### src/rtl/gb80_pkg.sv
// rtl/gb80_pkg.sv - shared GB80 ALU control codes, sequencer op codes, flag bit indices and sequencer states
package gb80_pkg;

  localparam logic [2:0] ALU_ADD = 3'd0;
  localparam logic [2:0] ALU_ADC = 3'd1;
  localparam logic [2:0] ALU_SUB = 3'd2;
  localparam logic [2:0] ALU_SBC = 3'd3;

  localparam logic [1:0] SEQ_ADD16     = 2'd0;
  localparam logic [1:0] SEQ_INC16     = 2'd1;
  localparam logic [1:0] SEQ_DEC16     = 2'd2;
  localparam logic [1:0] SEQ_ADD_SP_E8 = 2'd3;

  localparam int FLAG_Z = 7;
  localparam int FLAG_N = 6;
  localparam int FLAG_H = 5;
  localparam int FLAG_C = 4;

  typedef enum logic [1:0] {
    ST_IDLE = 2'd0,
    ST_LOW  = 2'd1,
    ST_HIGH = 2'd2,
    ST_DONE = 2'd3
  } seq_state_t;

endpackage

### src/rtl/alu16_sequencer_if.sv
// rtl/alu16_sequencer_if.sv - shared 8-bit ALU bus; master = sequencer, slave = ALU
interface alu16_sequencer_if #(
  parameter int DATA_WIDTH   = 8,
  parameter int OPCODE_WIDTH = 3
);

  logic                    alu_req;
  logic [DATA_WIDTH-1:0]   alu_data_A;
  logic [DATA_WIDTH-1:0]   alu_data_B;
  logic [OPCODE_WIDTH-1:0] alu_control;
  logic                    alu_carry_in;
  logic [DATA_WIDTH-1:0]   alu_data;
  logic [7:0]              alu_flags;

  modport master (
    output alu_req, alu_data_A, alu_data_B, alu_control, alu_carry_in,
    input  alu_data, alu_flags
  );

  modport slave (
    input  alu_req, alu_data_A, alu_data_B, alu_control, alu_carry_in,
    output alu_data, alu_flags
  );

endinterface

### src/rtl/alu16_sequencer.sv
// rtl/alu16_sequencer.sv - two-pass 16-bit op sequencer over the shared 8-bit ALU
// ALU16_FAST_INCDEC_EN: INC16/DEC16 bypass the ALU through a direct 16-bit inc/dec (IDLE -> DONE).
module alu16_sequencer
  import gb80_pkg::*;
#(
  parameter int DATA_WIDTH   = 8,
  parameter int OPCODE_WIDTH = 3
) (
  input  logic                    i_clk,
  input  logic                    i_rst,
  input  logic                    i_start,
  input  logic [1:0]              i_op,
  input  logic [2*DATA_WIDTH-1:0] i_operand_A,
  input  logic [2*DATA_WIDTH-1:0] i_operand_B,
  input  logic [7:0]              i_flags,
  output logic                    o_busy,
  output logic                    o_done,
  output logic [2*DATA_WIDTH-1:0] o_result,
  output logic [7:0]              o_flags,
  alu16_sequencer_if.master       alu
);

  localparam int W = 2 * DATA_WIDTH;
  localparam logic [DATA_WIDTH-1:0] BYTE_ONE = DATA_WIDTH'(1);

  seq_state_t            state;
  logic [1:0]            op_q;
  logic [DATA_WIDTH-1:0] a_hi_q;
  logic [DATA_WIDTH-1:0] b_hi_q;
  logic [7:0]            f_q;
  logic [DATA_WIDTH-1:0] res_lo;
  logic                  lo_c;
  logic                  lo_h;
  logic [DATA_WIDTH-1:0] hi_b;
  logic [7:0]            new_flags;
  logic                  unused_alu_flags;

  assign unused_alu_flags = ^{alu.alu_flags[7:6], alu.alu_flags[3:0]};

  // High-byte addend is resolved at start so only one byte of B needs latching.
  always_comb begin
    hi_b = '0;
    case (i_op)
      SEQ_ADD16:     hi_b = i_operand_B[W-1:DATA_WIDTH];
      SEQ_ADD_SP_E8: hi_b = {DATA_WIDTH{i_operand_B[DATA_WIDTH-1]}};
      default:       hi_b = '0;
    endcase
  end

  always_comb begin
    new_flags = 8'h00;
    case (op_q)
      SEQ_ADD16: begin
        new_flags[FLAG_Z] = f_q[FLAG_Z];
        new_flags[FLAG_H] = alu.alu_flags[FLAG_H];
        new_flags[FLAG_C] = alu.alu_flags[FLAG_C];
      end
      SEQ_ADD_SP_E8: begin
        new_flags[FLAG_H] = lo_h;
        new_flags[FLAG_C] = lo_c;
      end
      default: new_flags = f_q;
    endcase
  end

  always_ff @(posedge i_clk or posedge i_rst) begin
    if (i_rst) begin
      state            <= ST_IDLE;
      op_q             <= SEQ_ADD16;
      a_hi_q           <= '0;
      b_hi_q           <= '0;
      f_q              <= '0;
      res_lo           <= '0;
      lo_c             <= 1'b0;
      lo_h             <= 1'b0;
      o_busy           <= 1'b0;
      o_done           <= 1'b0;
      o_result         <= '0;
      o_flags          <= '0;
      alu.alu_req      <= 1'b0;
      alu.alu_data_A   <= '0;
      alu.alu_data_B   <= '0;
      alu.alu_control  <= '0;
      alu.alu_carry_in <= 1'b0;
    end else begin
      o_done <= 1'b0;
      case (state)
        ST_IDLE: begin
          if (i_start) begin
            op_q   <= i_op;
            a_hi_q <= i_operand_A[W-1:DATA_WIDTH];
            b_hi_q <= hi_b;
            f_q    <= i_flags;
            o_busy <= 1'b1;
`ifdef ALU16_FAST_INCDEC_EN
            if (i_op == SEQ_INC16 || i_op == SEQ_DEC16) begin
              o_result <= (i_op == SEQ_INC16) ? i_operand_A + W'(1) : i_operand_A - W'(1);
              o_flags  <= i_flags;
              o_done   <= 1'b1;
              state    <= ST_DONE;
            end else
`endif
            begin
              state            <= ST_LOW;
              alu.alu_req      <= 1'b1;
              alu.alu_data_A   <= i_operand_A[DATA_WIDTH-1:0];
              alu.alu_data_B   <= (i_op == SEQ_INC16 || i_op == SEQ_DEC16) ?
                                  BYTE_ONE : i_operand_B[DATA_WIDTH-1:0];
              alu.alu_control  <= (i_op == SEQ_DEC16) ? OPCODE_WIDTH'(ALU_SUB)
                                                       : OPCODE_WIDTH'(ALU_ADD);
              alu.alu_carry_in <= 1'b0;
            end
          end
        end
        ST_LOW: begin
          res_lo           <= alu.alu_data;
          lo_c             <= alu.alu_flags[FLAG_C];
          lo_h             <= alu.alu_flags[FLAG_H];
          state            <= ST_HIGH;
          alu.alu_data_A   <= a_hi_q;
          alu.alu_data_B   <= b_hi_q;
          alu.alu_control  <= (op_q == SEQ_DEC16) ? OPCODE_WIDTH'(ALU_SBC)
                                                   : OPCODE_WIDTH'(ALU_ADC);
          alu.alu_carry_in <= alu.alu_flags[FLAG_C];
        end
        ST_HIGH: begin
          o_result         <= {alu.alu_data, res_lo};
          o_flags          <= new_flags;
          o_done           <= 1'b1;
          state            <= ST_DONE;
          alu.alu_req      <= 1'b0;
          alu.alu_data_A   <= '0;
          alu.alu_data_B   <= '0;
          alu.alu_control  <= '0;
          alu.alu_carry_in <= 1'b0;
        end
        default: begin
          state  <= ST_IDLE;
          o_busy <= 1'b0;
        end
      endcase
    end
  end

endmodule
### src/flat_wrapper.sv
// flat-port wrapper written by rule: the top's interface ports become plain ports
module alu16_sequencer_flat import gb80_pkg::*;
#(
  parameter int DATA_WIDTH   = 8,
  parameter int OPCODE_WIDTH = 3
)
  (i_clk, i_rst, i_start, i_op, i_operand_A, i_operand_B, i_flags, o_busy, o_done, o_result, o_flags, alu_alu_req, alu_alu_data_A, alu_alu_data_B, alu_alu_control, alu_alu_carry_in, alu_alu_data, alu_alu_flags);
  alu16_sequencer_if #(.DATA_WIDTH(DATA_WIDTH), .OPCODE_WIDTH(OPCODE_WIDTH)) alu_i ();
  input  logic i_clk;
  input  logic i_rst;
  input  logic i_start;
  input  logic [1:0] i_op;
  input  logic [2*DATA_WIDTH-1:0] i_operand_A;
  input  logic [2*DATA_WIDTH-1:0] i_operand_B;
  input  logic [7:0] i_flags;
  output logic o_busy;
  output logic o_done;
  output logic [2*DATA_WIDTH-1:0] o_result;
  output logic [7:0] o_flags;
  output wire logic [$bits(alu_i.alu_req)-1:0] alu_alu_req;
  output wire logic [$bits(alu_i.alu_data_A)-1:0] alu_alu_data_A;
  output wire logic [$bits(alu_i.alu_data_B)-1:0] alu_alu_data_B;
  output wire logic [$bits(alu_i.alu_control)-1:0] alu_alu_control;
  output wire logic [$bits(alu_i.alu_carry_in)-1:0] alu_alu_carry_in;
  input wire logic [$bits(alu_i.alu_data)-1:0] alu_alu_data;
  input wire logic [$bits(alu_i.alu_flags)-1:0] alu_alu_flags;
  assign alu_alu_req = alu_i.alu_req;
  assign alu_alu_data_A = alu_i.alu_data_A;
  assign alu_alu_data_B = alu_i.alu_data_B;
  assign alu_alu_control = alu_i.alu_control;
  assign alu_alu_carry_in = alu_i.alu_carry_in;
  assign alu_i.alu_data = alu_alu_data;
  assign alu_i.alu_flags = alu_alu_flags;
  alu16_sequencer #(.DATA_WIDTH(DATA_WIDTH), .OPCODE_WIDTH(OPCODE_WIDTH)) u_core (.i_clk(i_clk), .i_rst(i_rst), .i_start(i_start), .i_op(i_op), .i_operand_A(i_operand_A), .i_operand_B(i_operand_B), .i_flags(i_flags), .o_busy(o_busy), .o_done(o_done), .o_result(o_result), .o_flags(o_flags), .alu(alu_i));
endmodule
### config.mk
export PLATFORM = ihp-sg13g2
export DESIGN_NAME = alu16_sequencer_flat
export DESIGN_NICKNAME = d
export VERILOG_FILES = /design/src/rtl/gb80_pkg.sv /design/src/rtl/alu16_sequencer_if.sv /design/src/rtl/alu16_sequencer.sv /design/src/flat_wrapper.sv
export SDC_FILE = /design/constraint.sdc
export NUM_CORES = 1
export LEC_CHECK = 0
export BUFFER_PORTS_ARGS = -buffer_cell sg13g2_buf_2
export CAP_MARGIN = 20
export CORE_MARGIN = 20
export CORE_UTILIZATION = 40
export CTS_CLUSTER_DIAMETER = 40
export DETAILED_ROUTE_END_ITERATION = 7
export SLEW_MARGIN = 20
export SYNTH_ARGS = -nofsm -noshare
export SYNTH_HDL_FRONTEND = slang
export SYNTH_SLANG_ARGS = --single-unit
### constraint.sdc
create_clock -name i_clk -period 2.5 [get_ports i_clk]
set_input_delay 0.125 -clock i_clk [delete_from_list [all_inputs] [get_ports i_clk]]
set_output_delay 0.125 -clock i_clk [all_outputs]
set_load 0.05 [all_outputs]
==> metrics.txt, run 1 <==
critical path buffer and inverter count 3; effective utilization at floorplan 42.2%; fraction of the core area covered by cells at the end of the flow between 50% and 60%; start point of the critical path u_core.state[1]; buffers inserted during post-CTS setup optimization 0; Yosys Warn Count 1; Metal3 Track Usage GR 9.85%; share of final-layout standard cells stronger than drive strength 1 25.6%; worst setup path class register to register; transition time at the pin with the least slew margin 0.304 ns; Iter 0 DRT Violations between 70 and 80; DR vias/cell 5.56; most frequent cells in the layout buf_2, dfrbpq_1, mux2_1; Num CTS Buffers 17; tap cell instance count 0; path class of the lowest-slack min-delay path input pin to register; Antenna Violating Nets Remaining 0; maximum VDD drop roughly 8000 µV; number of port buffers 100; run status complete, but fails checks; minimum clock period after layout 1.50 ns; Pleak 492 nW; pins over their slew limit 0; origin of the critical flop-to-flop path u_core.state[1]; Design Area, Final 8470 µm²; via count of the first global-routing pass 2932; WP data arrival roughly 1.7 ns; CP max-delay cell dfrbpq_1; worst r2r path cells 6; total iterations of the first detailed-routing run 4; die outline height between 150 and 200 µm; die outline area approximately 28000 µm²; antenna violations before repair 0; DPL Wire Length 9540 µm; Clock Latency Late Sink about 0.33 ns; Worst R2R Setup Slack 1.0 ns; worst clock skew roughly 0.0036 ns; Syn Inst Count 295; pins over their fanout limit 1; overall routing resource usage about 6%; Largest stage delay, worst path 0.27 ns; Fin Setup TNS 0 ns; clock tree from TritonCTS built; number of gates resized after CTS 0; GRT Residual Overflow 0; wire length of the first global-routing pass about 20000 µm; hold violation total from the final report 0; final antenna diode count 0; hold slack 0.0151 ns; maximum number of pins on one net before global-route repair 17; syn nets approximately 360; Max Fclk about 670 MHz; critical path, cell by cell buf_1 -> or2_1 -> or2_1 -> buf_1 -> buf_1 -> mux2_1; GR Metal4 Demand/Resource 0.112%; detailed-route via count about 2.7k; unrepaired setup endpoints after global routing no; TritonCTS sink count 84; most common cell after layout, fill and taps aside buf_2; capturing element of the worst setup path u_core.f_q[7]; chip width 167 µm; portion of the post-synthesis area used by sequential elements 63.6%; Netlist cell types 25; average footprint of a synthesized cell 21.9 µm²; violations in the final reports max-fanout violations; Worst Path Required 2.71 ns; cell repeated most along the worst path buf_1; setup violators final 0; CTS HTree Levels 4; CTS Buffer Depth 2; total power density per cell area 646 nW/µm²; Yosys reg bits 84; Worst-path clk slew approximately 0.04 ns; number of primary I/O pins roughly 110; total number of cells along the worst setup path 6; Final period util between 60 and 70%; Cell Rows 32; max capacitance violation total 0; Total Nets Final 528; critical register-to-register path endpoint u_core.f_q[7]; CP Max Fanout 8; area inside the core boundary 15300 µm²; final weighted congestion of routability-driven global placement 0.518; category of cells accounting for the largest share of critical-path delay buffers and inverters; area of the mapped netlist 6470 µm²; wire length per cell after detailed routing 26.5 µm; Layout Area Growth over Synthesis 30.8%; busiest grt layer Metal2; critical path launch point type register; remaining design rule violation count 0; drt total wl 12600 µm; tightest slew margin relative to the limit 87.9%; cell area after placement around 7400 µm²; Clock Root Buffer buf_4; nature of the critical path endpoint register; Metal2 track demand over resource in global routing ~15%
synthesized netlist by cell type, drive strengths merged:
library cell,number,area [µm²]
or2,3,27.2
nand2,34,247
a22oi,17,184
a21o,1,12.7
tielo,1,7.26
a21oi,10,90.7
dfrbpq,84,4120
nor2b,9,85.3
and3,1,12.7
o21ai,38,345
nand3,8,72.6
nor2,2,14.5
xor2,2,29.0
mux2,45,816
inv,13,78.0
nor4,1,10.9
buf,21,270
nand2b,4,36.3
nor3,1,16.3
where the power goes:
part           internal (W)  switching, W
Sequential          0.00266      0.000214
Clock              0.000496      0.000351
Combinational      0.000702       0.00105
Total               0.00386       0.00162
worst min-delay path: cells and delay by family:
| family | cells | cell delay [ns] |
|---|---|---|
| AO/OA/AOI/OAI | 2 | 0.13 |
| buffers and inverters | 1 | 0.06 |
routing by layer:
layer	wire, µm	share of wire (%)	up-vias
Metal5	0	0	-
Metal4	101	0.80	0
Metal3	5620	45	9
Metal2	6900	55	1205
Metal1	-	-	1437
flip-flops by register name, summed over array words and instances (netlist names), 8 cells and up:
register               flops
u_core.res_lo              8
u_core.o_result           16
u_core.alu.alu_data_A      8
u_core.f_q                 8
u_core.o_flags             8
u_core.alu.alu_data_B      8
u_core.b_hi_q              8
u_core.a_hi_q              8
kinds of logic after synthesis:
group           after synthesis  share of synthesized area [%]
mux                          45                           12.6
flops                        84                           63.6
buf+inv                      34                           5.38
xor+xnor                      2                          0.449
compound gates               66                           9.78
simple gates                 63                           8.07
other cells                   1                          0.112
how the worst min path moves through the flow:
stage / start / endpoint / slack, ns / cells after the start
after floorplan: i_op[1] / u_core.op_q[1] / 0.25 / 2
after global placement: u_core.alu.alu_data_A[5] / u_core.alu.alu_data_A[5] / 0.27 / 2
after detailed placement: u_core.alu.alu_data_A[2] / u_core.alu.alu_data_A[2] / 0.28 / 2
after CTS: i_operand_B[6] / u_core.alu.alu_data_B[6] / 0.0008 / 3
after global routing: i_op[0] / u_core.op_q[0] / 0.002 / 2
final: i_operand_B[13] / u_core.b_hi_q[5] / 0.02 / 3
what timing repair did:
action                                  in CTS  in global routing
hold buffers                                37                  3
endpoints found under the setup margin       0                  0
endpoints found under the hold margin       45                  3
layout make-up:
cell class	instances	area [µm²]
fillers	822	6860
flip-flops and latches	84	4120
multi-input cells	176	2000
repair buffers	174	1810
clock buffers	17	392
inverters	13	78.0
clock inverters	12	65.3
tie cells	1	7.26
metrics by stage:
| stage | cells | setup WS [ns] | power [W] |
|---|---|---|---|
| final | 477 | 1.00 | 0.00547 |
| after global routing | 477 | 0.878 | 0.00574 |
| after CTS | 474 | 0.993 | 0.00552 |
| after detailed placement | 408 | 1.01 | 0.00462 |
| after global placement | 408 | 1.01 | 0.00458 |
| after floorplan | 295 | 0.712 | 0.00421 |
No activity file was read; power rests on OpenSTA's default activity.
==> run 2: changes to the inputs <==
--- a/config.mk
+++ b/config.mk
@@ -11,6 +11,7 @@
 export CORE_UTILIZATION = 40
 export CTS_CLUSTER_DIAMETER = 40
 export DETAILED_ROUTE_END_ITERATION = 7
+export PLACE_DENSITY = 0.67
 export SLEW_MARGIN = 20
 export SYNTH_ARGS = -nofsm -noshare
 export SYNTH_HDL_FRONTEND = slang
==> constraint.sdc (replaced) <==
create_clock -name i_clk -period 1.25 [get_ports i_clk]
set_input_delay 0.0625 -clock i_clk [delete_from_list [all_inputs] [get_ports i_clk]]
set_output_delay 0.0625 -clock i_clk [all_outputs]
set_load 0.05 [all_outputs]
==> run 2 against run 1 <==
Non-clock buffer count grew 21; sequential power rose by 100%; the run still ends with max-fanout violations unresolved; clock power grew 100%; die area unchanged; total power up 100%; critical path type unchanged; via count is 5.5% higher; routed wire length up 4.2%; maximum frequency up 40%.
==> metrics.txt, run 2 (synthesis gave the netlist of run 1 again) <==
run status complete, but fails checks (unchanged); violations in the final reports max-fanout violations (unchanged); drt total wl 13200 µm (was 12600 µm); Fin Setup TNS 0 ns (unchanged); startpoint of the worst hold path i_operand_A[6] (was i_operand_B[13]); maximum VDD drop 20400 µV (was 7890 µV); Max Fclk 932 MHz (was 667 MHz); cell area after placement 7460 µm² (was 7360 µm²); die outline height 167 µm (unchanged); unrepaired setup endpoints after global routing no (unchanged); Layout Area Growth over Synthesis 35.1% (was 30.8%); nature of the critical path endpoint register (unchanged); DPL Wire Length 9660 µm (was 9540 µm); Num CTS Buffers 17 (unchanged); fraction of the core area covered by cells at the end of the flow 57.1% (was 55.2%); total iterations of the first detailed-routing run 5 (was 4); WP data arrival 1.26 ns (was 1.71 ns); buffers inserted during post-CTS setup optimization 0 (unchanged); total routed wire length on the Metal2 layer 7380 µm (was 6900 µm); pins over their slew limit 0 (unchanged); critical register-to-register path endpoint u_core.alu.alu_data_B[2] (was u_core.f_q[7]); maximum number of pins on one net before global-route repair 17 (unchanged); number of primary I/O pins 108 (unchanged); critical path launch point type register (unchanged); Total Nets Final 549 (was 528); transition time at the pin with the least slew margin 0.349 ns (was 0.304 ns); worst r2r path cells 6 (unchanged); Antenna Violating Nets Remaining 0 (unchanged); minimum clock period after layout 1.07 ns (was 1.50 ns); most frequent cells in the layout buf_2, dfrbpq_1, dlygate4sd3_1 (was buf_2, dfrbpq_1, mux2_1); final antenna diode count 0 (unchanged); Final period util 85.8% (was 60.0%); most common cell after layout, fill and taps aside buf_2 (unchanged); final weighted congestion of routability-driven global placement 0.531 (was 0.518); Design Area, Final 8750 µm² (was 8470 µm²); number of port buffers 100 (unchanged); chip width 167 µm (unchanged); CTS HTree Levels 4 (unchanged); worst hold path endpoint u_core.alu.alu_data_A[6] (was u_core.b_hi_q[5]); CTS Buffer Depth 2 (unchanged); wire length of the first global-routing pass 20500 µm (was 19700 µm); DR vias/cell 5.61 (was 5.56); depth of the worst hold-timing path 4 (was 3); tightest slew margin relative to the limit 86.1% (was 87.9%); highest routed metal layer Metal4 (unchanged); WL Metal3 5650 µm (was 5620 µm); Worst-path clk slew 0.04 ns (about the same); TritonCTS sink count 84 (unchanged); share of final-layout standard cells stronger than drive strength 1 25.7% (was 25.6%); Cell Rows 32 (unchanged); remaining design rule violation count 0 (unchanged); worst setup path class register to register (unchanged); wire length per cell after detailed routing 26.4 µm (was 26.5 µm); pins over their fanout limit 1 (unchanged); Pleak 475 nW (was 492 nW); effective utilization at floorplan 42.2% (unchanged); detailed-route via count 2796 (was 2651); Clock Root Buffer buf_4 (unchanged); hold violation total from the final report 0 (unchanged); Worst R2R Setup Slack 0.18 ns (was 1.0 ns); area inside the core boundary 15300 µm² (unchanged); antenna violations before repair 0 (unchanged); path class of the lowest-slack min-delay path input pin to register (unchanged); via count of the first global-routing pass 2937 (was 2932); max capacitance violation total 0 (unchanged); CP Max Fanout 8 (unchanged); total power density per cell area 1260 nW/µm² (was 646 nW/µm²); Iter 0 DRT Violations 100 (was 74); clock tree from TritonCTS built (unchanged); Worst Path Required 1.44 ns (was 2.71 ns); overall routing resource usage 6.52% (was 6.18%); worst clock skew 0.00408 ns (was 0.00359 ns); tap cell instance count 0 (unchanged); max reg flops 16 (unchanged); origin of the critical flop-to-flop path u_core.state[1] (unchanged); DR WL Metal4 128 µm (was 101 µm); GRT Residual Overflow 0 (unchanged); setup violators final 0 (unchanged); Top reg by flops u_core.o_result (unchanged); Clock Latency Late Sink 0.33 ns (about the same); die outline area 28000 µm² (unchanged)
==> run 2: how the worst max path moves through the flow <==
stage | startpoint | endpoint | slack [ns] | cells after the start
after floorplan | i_rst | u_core.a_hi_q[0] | 0.25 | 1
after global placement | u_core.state[0] | u_core.res_lo[3] | 0.21 | 3
after detailed placement | u_core.state[0] | u_core.res_lo[3] | 0.17 | 3
after CTS | u_core.state[0] | u_core.res_lo[3] | 0.17 | 3
after global routing | u_core.state[1] | u_core.b_hi_q[1] | 0.05 | 6
final | u_core.state[1] | u_core.alu.alu_data_B[2] | 0.18 | 6
==> run 2: stage by stage <==
| stage | instances | setup slack (ns) | total power (W) | hold WS (ns) |
|---|---|---|---|---|
| finish | 498 | 0.177 | 0.0111 | 0.0201 |
| floorplan | 295 | 0.248 | 0.00841 | 0.185 |
| global placement | 418 | 0.208 | 0.00925 | 0.255 |
| global route | 498 | 0.0542 | 0.0116 | 0.0271 |
| detailed placement | 418 | 0.172 | 0.00932 | 0.256 |
| CTS | 498 | 0.166 | 0.0112 | 0.00156 |
==> run 2: report_power, final <==
part / switching [W] / total [W] / internal (W)
Combinational: 0.00213 / 0.00361 / 0.00148
Sequential: 0.000424 / 0.00574 / 0.00532
Clock: 0.000713 / 0.00171 / 0.000993
Total: 0.00327 / 0.0111 / 0.00779
==> run 2: timing repair <==
item	4_1_cts	5_1_grt
hold buffers	51	0
endpoints found under the hold margin	61	0
gates resized for setup	0	0
==> run 2: routing by layer <==
metal   up-vias  GRT usage, %
Metal1     1476             -
Metal4        0             0
Metal3       28          9.83
Metal2     1292          17.1
Metal5        -             0
==> run 2: layout make-up <==
type / count / area, µm²
flip-flops and latches: 84 / 4120
multi-input cells: 176 / 2000
clock inverters: 12 / 65.3
clock buffers: 17 / 392
inverters: 13 / 79.8
repair buffers: 195 / 2080
tie cells: 1 / 7.26
fillers: 824 / 6580
==> run 2: worst max-delay path, stage by stage (launching register included) <==
cell and delay, ns:
dfrbpq_1 0.22, or2_1 0.14, o21ai_1 0.11, buf_2 0.15, buf_1 0.18, nand2_1 0.08
o21ai_1 0.06
==> run 3: changes to the inputs <==
--- a/config.mk
+++ b/config.mk
@@ -12,6 +12,7 @@
 export CTS_CLUSTER_DIAMETER = 40
 export DETAILED_ROUTE_END_ITERATION = 7
 export PLACE_DENSITY = 0.67
+export RECOVER_POWER = 25
 export SLEW_MARGIN = 20
 export SYNTH_ARGS = -nofsm -noshare
 export SYNTH_HDL_FRONTEND = slang
==> run 3 against run 2 <==
The flow still finishes with violations (max-fanout violations); non-clock buffer count stayed put; critical endpoint unchanged; sequential power hardly changed; worst setup slack worse by 0.0023 ns; total power is 0.26% lower; largest cell class unchanged.
==> metrics.txt, run 3 (synthesis gave the netlist of run 1 again) <==
run status complete, but fails checks (unchanged); violations in the final reports max-fanout violations (unchanged); wire length per cell after detailed routing 26.4 µm (about the same); final antenna diode count 0 (unchanged); pre-CTS setup slack 0.172 ns (unchanged); multi-input combinational cell area 2000 µm² (unchanged); number of primary I/O pins 108 (unchanged); transition time at the pin with the least slew margin 0.354 ns (was 0.349 ns); antenna violations before repair 0 (unchanged); max reg flops 16 (unchanged); remaining design rule violation count 0 (unchanged); pins over their fanout limit 1 (unchanged); wire length of the first global-routing pass 20500 µm (unchanged); total routed wire length on the Metal2 layer 7210 µm (was 7380 µm); DR WL Metal4 301 µm (was 128 µm); TritonCTS sink count 84 (unchanged); path class of the lowest-slack min-delay path input pin to register (unchanged); fraction of the core area covered by cells at the end of the flow 56.9% (was 57.1%); Worst-path clk slew 0.04 ns (about the same); Final Worst Setup Slack 0.175 ns (was 0.177 ns); die outline area 28000 µm² (unchanged); worst clock skew 0.00297 ns (was 0.00408 ns); WL Metal3 5660 µm (was 5650 µm); tightest slew margin relative to the limit 85.9% (was 86.1%); unrepaired setup endpoints after global routing no (unchanged); nature of the critical path endpoint register (unchanged); Pleak 476 nW (was 475 nW); highest routed metal layer Metal4 (unchanged); CTS Hold Bufs 51 (unchanged); Top reg by flops u_core.o_result (unchanged); Worst R2R Setup Slack 0.17 ns (was 0.18 ns); pins over their slew limit 0 (unchanged); DPL Wire Length 9660 µm (unchanged); overall routing resource usage 6.52% (unchanged); GRT Residual Overflow 0 (unchanged); Iter 0 DRT Violations 95 (was 100); Fin Setup TNS 0 ns (unchanged); worst r2r path cells 6 (unchanged); start point of the critical path u_core.state[1] (unchanged); area inside the core boundary 15300 µm² (unchanged); clock tree from TritonCTS built (unchanged); drt total wl 13200 µm (about the same); cell repeated most along the worst path o21ai_1 (unchanged); Layout Area Growth over Synthesis 34.8% (was 35.1%); buffers inserted during post-CTS setup optimization 0 (unchanged); WP data arrival 1.27 ns (was 1.26 ns); Max Fclk 930 MHz (was 932 MHz); hold slack 0.0190 ns (was 0.0201 ns); Worst Path Required 1.44 ns (about the same); tap cell instance count 0 (unchanged); DR vias/cell 5.64 (was 5.61); maximum number of pins on one net before global-route repair 17 (unchanged); setup violators final 0 (unchanged); total power density per cell area 1260 nW/µm² (about the same); CTS HTree Levels 4 (unchanged); most common cell after layout, fill and taps aside buf_2 (unchanged); CP max-delay cell dfrbpq_1 (unchanged); category of cells accounting for the largest share of critical-path delay buffers and inverters (unchanged); Non-Filler Instances 498 (unchanged); critical register-to-register path endpoint u_core.alu.alu_data_B[2] (unchanged); origin of the critical flop-to-flop path u_core.state[1] (unchanged); critical path launch point type register (unchanged); final weighted congestion of routability-driven global placement 0.531 (unchanged); max capacitance violation total 0 (unchanged); worst hold path endpoint u_core.alu.alu_data_A[6] (unchanged); most frequent cells in the layout buf_2, dfrbpq_1, dlygate4sd3_1 (unchanged); number of fill cells in the layout 825 (was 824); share of final-layout standard cells stronger than drive strength 1 23.7% (was 25.7%); Total Nets Final 549 (unchanged); Clock Latency Late Sink 0.33 ns (about the same); die outline height 167 µm (unchanged); worst setup path class register to register (unchanged); CTS Buffer Depth 2 (unchanged); Antenna Violating Nets Remaining 0 (unchanged); Largest stage delay, worst path 0.22 ns (about the same); CP Max Fanout 8 (unchanged); maximum VDD drop 20400 µV (about the same); Final period util 86.0% (was 85.8%); Clock Root Buffer buf_4 (unchanged); via count of the first global-routing pass 2937 (unchanged); Num CTS Buffers 17 (unchanged); chip width 167 µm (unchanged); critical path buffer and inverter count 2 (unchanged); minimum clock period after layout 1.08 ns (was 1.07 ns); Post-Place Cells 418 (unchanged); number of port buffers 100 (unchanged); total iterations of the first detailed-routing run 4 (was 5); detailed-route via count 2810 (was 2796); depth of the worst hold-timing path 4 (unchanged); Cell Rows 32 (unchanged); effective utilization at floorplan 42.2% (unchanged); number of gates resized after CTS 0 (unchanged); hold violation total from the final report 0 (unchanged); sequential cell area 4120 µm² (unchanged); startpoint of the worst hold path i_operand_A[6] (unchanged); critical path, cell by cell or2_1 -> o21ai_1 -> buf_2 -> buf_1 -> nand2_1 -> o21ai_1 (unchanged)
==> run 3: how the worst max path moves through the flow <==
stage,slack (ns),cells after the start,endpoint
after CTS,0.17,3,u_core.res_lo[3]
after floorplan,0.25,1,u_core.a_hi_q[0]
final,0.17,6,u_core.alu.alu_data_B[2]
after global routing,0.05,6,u_core.b_hi_q[1]
after global placement,0.21,3,u_core.res_lo[3]
after detailed placement,0.17,3,u_core.res_lo[3]
==> run 3: routing by layer <==
| layer | vias up | GRT usage, % |
|---|---|---|
| Metal5 | - | 0 |
| Metal4 | 0 | 0 |
| Metal3 | 36 | 9.83 |
| Metal2 | 1300 | 17.1 |
| Metal1 | 1474 | - |
==> run 3: worst reg2reg max path, stage by stage, from the launching register on <==
cell and delay (ns):
dfrbpq_1 0.22, or2_1 0.14, o21ai_1 0.11, buf_2 0.16, buf_1 0.18, nand2_1 0.08, o21ai_1 0.06
==> run 3: per-stage QoR <==
step                      total power (W)  area (µm²)
final                              0.0110        8730
after global routing               0.0116        8730
after CTS                          0.0112        8750
after detailed placement          0.00932        7460
after global placement            0.00925        7460
after floorplan                   0.00841        6470
==> run 3: final cells by class <==
cell class,count,area share (%)
Clock buffer,17,4.49
Timing Repair Buffer,195,23.7
Tie cell,1,0.0832
Sequential cell,84,47.2
Inverter,13,0.894
Multi-Input combinational cell,176,22.9
Clock inverter,12,0.748
==> run 3: power breakdown <==
group	total (W)	internal, W	switching (W)
Clock	0.00171	0.000993	0.000714
Sequential	0.00574	0.00532	0.000421
Combinational	0.00358	0.00146	0.00212
Total	0.0110	0.00777	0.00326
